File: src/rtl/alu_arbiter.sv
// Shares one combinational 32-bit ALU between two requesters with round-robin arbitration.
// Define ALU_ARB_FIXED_PRIO_EN for fixed priority (port 0 always wins contention).
module alu_arbiter (
  input  logic        clk,
  input  logic        nreset,
  input  logic        req0,
  input  logic        req1,
  input  logic [31:0] a0,
  input  logic [31:0] b0,
  input  logic [31:0] a1,
  input  logic [31:0] b1,
  input  logic [3:0]  op0,
  input  logic [3:0]  op1,
  input  logic        skip0,
  input  logic        skip1,
  output logic        gnt0,
  output logic        gnt1,
  output logic        done0,
  output logic        done1,
  output logic [31:0] y,
  output logic        bga,
  output logic        bea,
  output logic        busy
);

  localparam int unsigned DATA_W = 32;
  localparam int unsigned OP_W   = 4;

  localparam logic [OP_W-1:0] OP_OR   = OP_W'(0);
  localparam logic [OP_W-1:0] OP_AND  = OP_W'(1);
  localparam logic [OP_W-1:0] OP_XOR  = OP_W'(2);
  localparam logic [OP_W-1:0] OP_ADD  = OP_W'(3);
  localparam logic [OP_W-1:0] OP_SUB  = OP_W'(4);
  localparam logic [OP_W-1:0] OP_SHL  = OP_W'(5);
  localparam logic [OP_W-1:0] OP_SHR  = OP_W'(6);
  localparam logic [OP_W-1:0] OP_MULT = OP_W'(7);
  localparam logic [OP_W-1:0] OP_NOTA = OP_W'(8);

  typedef enum logic [1:0] {
    ST_IDLE = 2'd0,
    ST_BUSY = 2'd1,
    ST_DONE = 2'd2
  } state_t;

  typedef struct packed {
    logic [DATA_W-1:0] a;
    logic [DATA_W-1:0] b;
    logic [OP_W-1:0]   op;
    logic              skip;
  } alu_req_t;

  state_t            r_state;
  state_t            w_state_nxt;
  logic              w_issue;
  logic              w_complete;
  logic              w_win;
  alu_req_t          w_sel;
  alu_req_t          r_req;
  logic              r_owner;
  logic [DATA_W-1:0] w_alu_y;
  logic              w_bga;
  logic              w_bea;

  logic              r_gnt0;
  logic              r_gnt1;
  logic              r_done0;
  logic              r_done1;
  logic [DATA_W-1:0] r_y;
  logic              r_bga;
  logic              r_bea;
  logic              r_busy;

  // Winner select; only meaningful when at least one request is high.
`ifdef ALU_ARB_FIXED_PRIO_EN
  assign w_win = ~req0;
`else
  logic r_ptr;

  assign w_win = (req0 & req1) ? ~r_ptr : ~req0;

  // Pointer remembers the last granted port; reset value 1 lets port 0 win the first tie.
  always_ff @(posedge clk or negedge nreset) begin
    if (!nreset) begin
      r_ptr <= 1'b1;
    end else if (w_issue) begin
      r_ptr <= w_win;
    end
  end
`endif

  assign w_sel = w_win ? {a1, b1, op1, skip1} : {a0, b0, op0, skip0};

  always_ff @(posedge clk or negedge nreset) begin
    if (!nreset) begin
      r_state <= ST_IDLE;
    end else begin
      r_state <= w_state_nxt;
    end
  end

  // Next-state: arbitrate in IDLE/DONE, evaluate for one cycle in BUSY.
  always_comb begin
    w_state_nxt = r_state;
    w_issue     = 1'b0;
    w_complete  = 1'b0;
    case (r_state)
      ST_IDLE, ST_DONE: begin
        if (req0 | req1) begin
          w_issue     = 1'b1;
          w_state_nxt = ST_BUSY;
        end else begin
          w_state_nxt = ST_IDLE;
        end
      end
      ST_BUSY: begin
        w_complete  = 1'b1;
        w_state_nxt = ST_DONE;
      end
      default: begin
        w_state_nxt = ST_IDLE;
      end
    endcase
  end

  // Shared ALU driven only from the latched operand register.
  always_comb begin
    w_alu_y = '0;
    case (r_req.op)
      OP_OR:   w_alu_y = r_req.a | r_req.b;
      OP_AND:  w_alu_y = r_req.a & r_req.b;
      OP_XOR:  w_alu_y = r_req.a ^ r_req.b;
      OP_ADD:  w_alu_y = r_req.a + r_req.b;
      OP_SUB:  w_alu_y = r_req.a - r_req.b;
      OP_SHL:  w_alu_y = r_req.b[5] ? '0 : (r_req.a << r_req.b[4:0]);
      OP_SHR:  w_alu_y = r_req.b[5] ? '0 : (r_req.a >> r_req.b[4:0]);
      OP_MULT: w_alu_y = r_req.a * r_req.b;
      OP_NOTA: w_alu_y = ~r_req.a;
      default: w_alu_y = '0;
    endcase
    if (r_req.skip) begin
      w_alu_y = r_req.b;
    end
  end

  assign w_bga = (r_req.b > r_req.a);
  assign w_bea = (r_req.b == r_req.a);

  // Operand capture and owner tracking on grant.
  always_ff @(posedge clk or negedge nreset) begin
    if (!nreset) begin
      r_req   <= '0;
      r_owner <= 1'b0;
    end else if (w_issue) begin
      r_req   <= w_sel;
      r_owner <= w_win;
    end
  end

  // Registered handshake pulses and result; result holds until next completion.
  always_ff @(posedge clk or negedge nreset) begin
    if (!nreset) begin
      r_gnt0  <= 1'b0;
      r_gnt1  <= 1'b0;
      r_done0 <= 1'b0;
      r_done1 <= 1'b0;
      r_y     <= '0;
      r_bga   <= 1'b0;
      r_bea   <= 1'b0;
      r_busy  <= 1'b0;
    end else begin
      r_gnt0  <= w_issue & ~w_win;
      r_gnt1  <= w_issue & w_win;
      r_done0 <= w_complete & ~r_owner;
      r_done1 <= w_complete & r_owner;
      r_busy  <= (w_state_nxt != ST_IDLE);
      if (w_complete) begin
        r_y   <= w_alu_y;
        r_bga <= w_bga;
        r_bea <= w_bea;
      end
    end
  end

  assign gnt0  = r_gnt0;
  assign gnt1  = r_gnt1;
  assign done0 = r_done0;
  assign done1 = r_done1;
  assign y     = r_y;
  assign bga   = r_bga;
  assign bea   = r_bea;
  assign busy  = r_busy;

endmodule

File: config.mk
export PLATFORM = asap7
export DESIGN_NAME = alu_arbiter
export DESIGN_NICKNAME = d
export VERILOG_FILES = /design/src/rtl/alu_arbiter.sv
export SDC_FILE = /design/constraint.sdc
export NUM_CORES = 2
export LEC_CHECK = 0
export BUFFER_PORTS_ARGS = -buffer_cell BUFx2_ASAP7_75t_R
export CORE_MARGIN = 2
export CORE_UTILIZATION = 45
export CORNER = BC
export DETAILED_ROUTE_END_ITERATION = 8
export MAX_ROUTING_LAYER = M5
export REMOVE_ABC_BUFFERS = 1
export SLEW_MARGIN = 20
export SYNTH_ARGS = -nofsm -noshare
export SYNTH_HDL_FRONTEND = slang
export SYNTH_SLANG_ARGS = --single-unit
File: constraint.sdc
# times in ps, capacitances in fF
create_clock -name clk -period 1050 [get_ports clk]
set_clock_uncertainty 15 [all_clocks]
set_input_delay 105 -clock clk [delete_from_list [all_inputs] [get_ports clk]]
set_output_delay 105 -clock clk [all_outputs]
set_load 2 [all_outputs]
* Yosys cells after proc, flatten, opt, wreduce, memory -nomap -nowiden *
Index checks and enable logic that the tools add are counted.

storage, ports and cells
  register bits after elaboration = 112
  bits of input ports = 142
  output and inout port bits = 39
  word-level logic and storage cells = 61

operators by class
  add/subtract/negate cells = 2
  $mul = 1
  order comparisons = 1
  equal/unequal tests = 11
  shift-type cells = 2
  mux-type cells = 11
  bitwise logic cells = 14
  reductions and logical operators = 4

operators with widths
  operator                                        count
  case mux 32 bit (9 select lines)                1
  two-way mux 32 bit                              3
  two-way mux 69 bit                              1
  adder 32 bit                                    1
  bitwise AND 32 bit                              1
  == test 32 bit                                  1
  > comparator 32 bit                             1
  multiplier 32 x 32 -> 32 bit                    1
  NOT 32 bit                                      1
  OR 32 bit                                       1
  left shift 32 x 5 -> 32 bit                     1
  >> shifter 32 x 5 -> 32 bit                     1
  subtractor 32 bit                               1
  bitwise XOR 32 bit                              1
  == test 4 x 3 -> 1 bit (second input constant)  4
  == test 4 x 2 -> 1 bit (second input constant)  2
  bitwise AND 1 bit                               5
  two-way mux 1 bit                               5
  == test 4 x 1 -> 1 bit (second input constant)  1
  == test 4 bit (second input constant)           1
  zero test 4 bit                                 1
  NOT 1 bit                                       4
  case mux 2 bit (2 select lines)                 1
  == test 2 x 1 -> 1 bit (second input constant)  1
  other kinds (5)                                 5

* Longest topological paths before layout *
  depth in word-level cells = 4
  depth in mapped cells = 35

* Worst setup path before layout *
OpenSTA, ideal clock, no wires.

  path kind = reg-to-reg
  from = register r_req[7] in the netlist's numbering
  to = register r_y[31], in the netlist y[31]
  library setup time = 15.3 ps
  data arrival time = 842.9 ps
  required time = 1019.7 ps
  path slack = 176.7 ps
  stages on the path, launching flop included = 36
  clock period less this slack = 873.3 ps
  cells stage by stage = DFFASRHQNx1 BUFx2 BUFx2 BUFx2 BUFx2 BUFx2 BUFx2 BUFx2 NOR2x1 FAx1 INVx1 FAx1 INVx1 FAx1 INVx1 FAx1 INVx1 FAx1 INVx1 FAx1 INVx1 FAx1 INVx1 FAx1 XOR2x2 NAND2x1 OA21x2 OA21x2 MAJx2 AO21x1 OAI21x1 OR3x1 AO21x1 AND4x1 OA211x2 AOI221x1

on the way
  cells in the longest elaborated chain, start to end = 4

RTL lines
  item                                                                  RTL line  text
  start: declaration                                                    58        alu_req_t r_req;
  start signal: assignment                                              154       r_req <= w_sel;
  branches (longest 2 deep; another with multiplier 32 x 32 -> 32 bit)  --
  case mux 32 bit (9 select lines) *                                    128       case (r_req.op)
  two-way mux 32 bit *                                                  140       if (r_req.skip) begin
  end signal: assignment                                                177       r_y <= w_alu_y;
  end: declaration                                                      68        logic [DATA_W-1:0] r_y;

Mark *: on every way between the ends.
A chain may end at the register's enable or synchronous reset.

* Final worst setup path *
  from = register r_req[47] in the netlist's numbering
  to = register r_y[30], in the netlist y[30]

Same word-level chain as after synthesis.

==> metrics.md <==
| Metric | Value |
|---|---|
| Core region area | `974 um2` |
| Arrival time reported for the critical path endpoint | `888 ps` |
| Critical path endpoint category | `flip-flop` |
| Worst rel slew slack | `21.1%` |
| Post-route non-filler standard cell count | `4517` |
| Number of violations reported at the end of detailed-routing iteration 0 | `1085` |
| Number of inserted diodes | `0` |
| Antenna viol nets, final | `0` |
| Most used routing layer | `M2` |
| Number of cells upsized or downsized after cts | `0` |
| Share of flip-flops with an asynchronous set or reset after synthesis | `100%` |
| Number of CTS-inserted buffers | `9` |
| Post-CTS Setup Inserts | `0` |
| Dominant register cell in the synthesized netlist | `DFFASRHQNx1` |
| Number of standard-cell rows in the floorplan | `115` |
| Post-synthesis average cell area | `0.107 um2` |
| Fmax | `1.17 GHz` |
| Number of buffers added to fix hold violations after cts | `0` |
| Average wire per cell in the routed design | `3.13 um` |
| Warnings from Yosys | `1` |
| Buffers from clock root to sink, at most | `2` |
| Area Growth Syn to Fin | `3.29%` |
| Fraction of final layout cells sized beyond drive strength 1 | `28.8%` |
| RSZ-0062 raised after global routing | `no` |
| DRT Pass-1 Iters | `4` |
| Number of failing hold endpoints at the final stage | `0` |
| Share of the clock period used by the worst path after layout | `81.7%` |
| Via count of the first global-routing pass | `32200` |
| Port Buf Inserts | `180` |
| Global-route usage over all layers | `17.1%` |
| Ports placed on the boundary | `181` |
| Path class of the lowest-slack min-delay path | `flip-flop to flip-flop` |
| Maxcap violations | `0` |
| Initial standard-cell utilization of the core | `45.8%` |
| Grt M3 use | `27.8%` |
| Clock root cell | `BUFx8` |
| TritonCTS clock tree | `built` |
| Count of distinct cell types in the synthesized netlist | `47` |
| Die outline width | `35.5 um` |
| Routability-driven placement congestion ratio | `0.718` |
| Final Net Count | `4764` |
| Finished layout cell area | `460 um2` |
| Routed wire length | `14100 um` |
| Final setup violating endpoints | `0` |
| Count of final max-slew check failures | `0` |
| M2 Track Usage GR | `30.4%` |
| Clock latency on the worst-skew pair | `53 ps` |
| Global routing M4 resource utilization | `3.86%` |
| Startpoint type of the worst setup path | `flip-flop` |
| Final worst path period need | `857 ps` |
| Number of H-tree branching levels | `3` |
| Part of the Yosys area used for sequential elements | `9.52%` |
| Fin Setup TNS | `0 ps` |
| Largest area contributor in the netlist | `FAx1` |
| Max Fanout on Critical Path | `18` |
| Tightest Pin Transition | `253 ps` |
| Cell Area, Placed | `457 um2` |
| Crit path required time | `1081 ps` |
| Half-perimeter wire length after detailed placement | `10900 um` |
| Floorplan die area | `1260 um2` |
| Global route total overflow | `0` |
| Slowest library cell on the worst path | `DFFASRHQNx1` |
| Wire length of the first global-routing pass | `20400 um` |
| Mapped Cells | `4152` |
| Most numerous cell in the Yosys netlist | `INVx1` |
| Number of remaining DRC errors | `0` |
| Critical path class | `flip-flop to flip-flop` |
| Critical path's largest stage delay | `104 ps` |
| Number of storage elements in the synthesis netlist | `112` |
| Run status | `completed` |
| Avg Vias per Cell | `8.01` |
| Layout filler cell count | `5587` |
| Pin count of the biggest net entering global routing | `104` |
| Flip-flop count of the largest register, all copies and words added | `69` |
| Top cell type's share of synthesized area | `18.2%` |
| Via Count | `36200` |
| Netlist area before placement | `446 um2` |
| Dominant cells by area after synthesis | `FAx1 (18%), NOR2x1 (11%), DFFASRHQNx1 (9.5%), INVx1 (8.7%), XNOR2x2 (5.8%)` |
| Register with the highest flop count | `r_req` |
| Die height | `35.5 um` |
| Clk sinks | `112` |
| Most instantiated cells after synthesis | `INVx1 (890), NOR2x1 (559), FAx1 (398)` |
| Clock transition at the registers of the reported paths | `25 ps` |
| Placed cell count | `4501` |
## area by class of cell
cell class	instances	area [um2]	share of cell area (%)
Clock buffer	10	1.75	0.380
Sequential cell	112	42.5	9.22
Clock inverter	6	1.49	0.323
Timing Repair Buffer	250	20.2	4.38
Multi-Input combinational cell	2848	342	74.3
Inverter	891	39.0	8.47
Tie cell	112	4.90	1.06
Tap cell	288	8.40	1.82
## path summary, 6_finish.rpt
path                                        from  slack, ps  depth (start not counted)              endpoint
max                        r_req[47]$_DFFE_PN0P_        193                         30     y[30]$_DFFE_PN0P_
min reg2reg                    y[10]$_DFFE_PN0P_         23                          1     y[10]$_DFFE_PN0P_
min                            y[10]$_DFFE_PN0P_         23                          1     y[10]$_DFFE_PN0P_
min in group asynchronous                 nreset         56                          1      y[6]$_DFFE_PN0P_
max reg2reg                r_req[47]$_DFFE_PN0P_        193                         30     y[30]$_DFFE_PN0P_
max in group asynchronous                 nreset        832                          2  r_state[0]$_DFF_PN0_
## routing by layer
metal | wire length (um) | vias to the layer above
M3 | 7110 | 3019
M7 | 0 | -
M2 | 4900 | 20700
M6 | 0 | 0
M5 | 243 | 0
M1 | - | 12200
M4 | 1880 | 233
## worst max-delay path: cells and delay by family, from the launching register on
| kind | cells | cell delay, ps |
|---|---|---|
| DFF | 1 | 104 |
| buffers and inverters | 9 | 169 |
| adders and majority gates | 15 | 401 |
| and+or+nand+nor | 2 | 55 |
| AOI/OAI and AO/OA | 3 | 63 |
| xor gates and xnor gates | 1 | 16 |
## placed cells by master (no fill, tap or decap), types with 46 or more instances in the layout
cell type,count
TIEHIx1,112
INVx1,889
MAJx2,85
BUFx2,179
AND2x2,121
AND3x1,61
OR3x1,70
OA21x2,146
BUFx3,57
NOR2x1,559
XNOR2x2,161
FAx1,398
NAND2x1,223
OAI21x1,46
AOI21x1,112
OR2x2,111
XOR2x2,101
AO221x1,52
DFFASRHQNx1,112
OA211x2,202
AO21x1,213
## cell families after synthesis
kind of cell / share of synthesized area, %
XOR/XNOR: 9.66
adder cells (fa/ha/maj): 20.7
other: 0.00981
AO/OA/AOI/OAI: 21.8
AND/OR/NAND/NOR: 24.7
flip-flops: 9.52
buffers and inverters: 13.7
## through the flow
stage,hold slack (ps),util (%),setup slack (ps)
after global routing,24.4,47.3,165
final,23.0,47.3,193
after detailed placement,23.3,46.9,206
after global placement,23.2,46.9,214
after floorplan,21.9,-,-75.4
after CTS,23.4,47.3,200
Power is not shown: default switching activity piles up to over one toggle a cycle in this logic, so the estimate is an artifact.
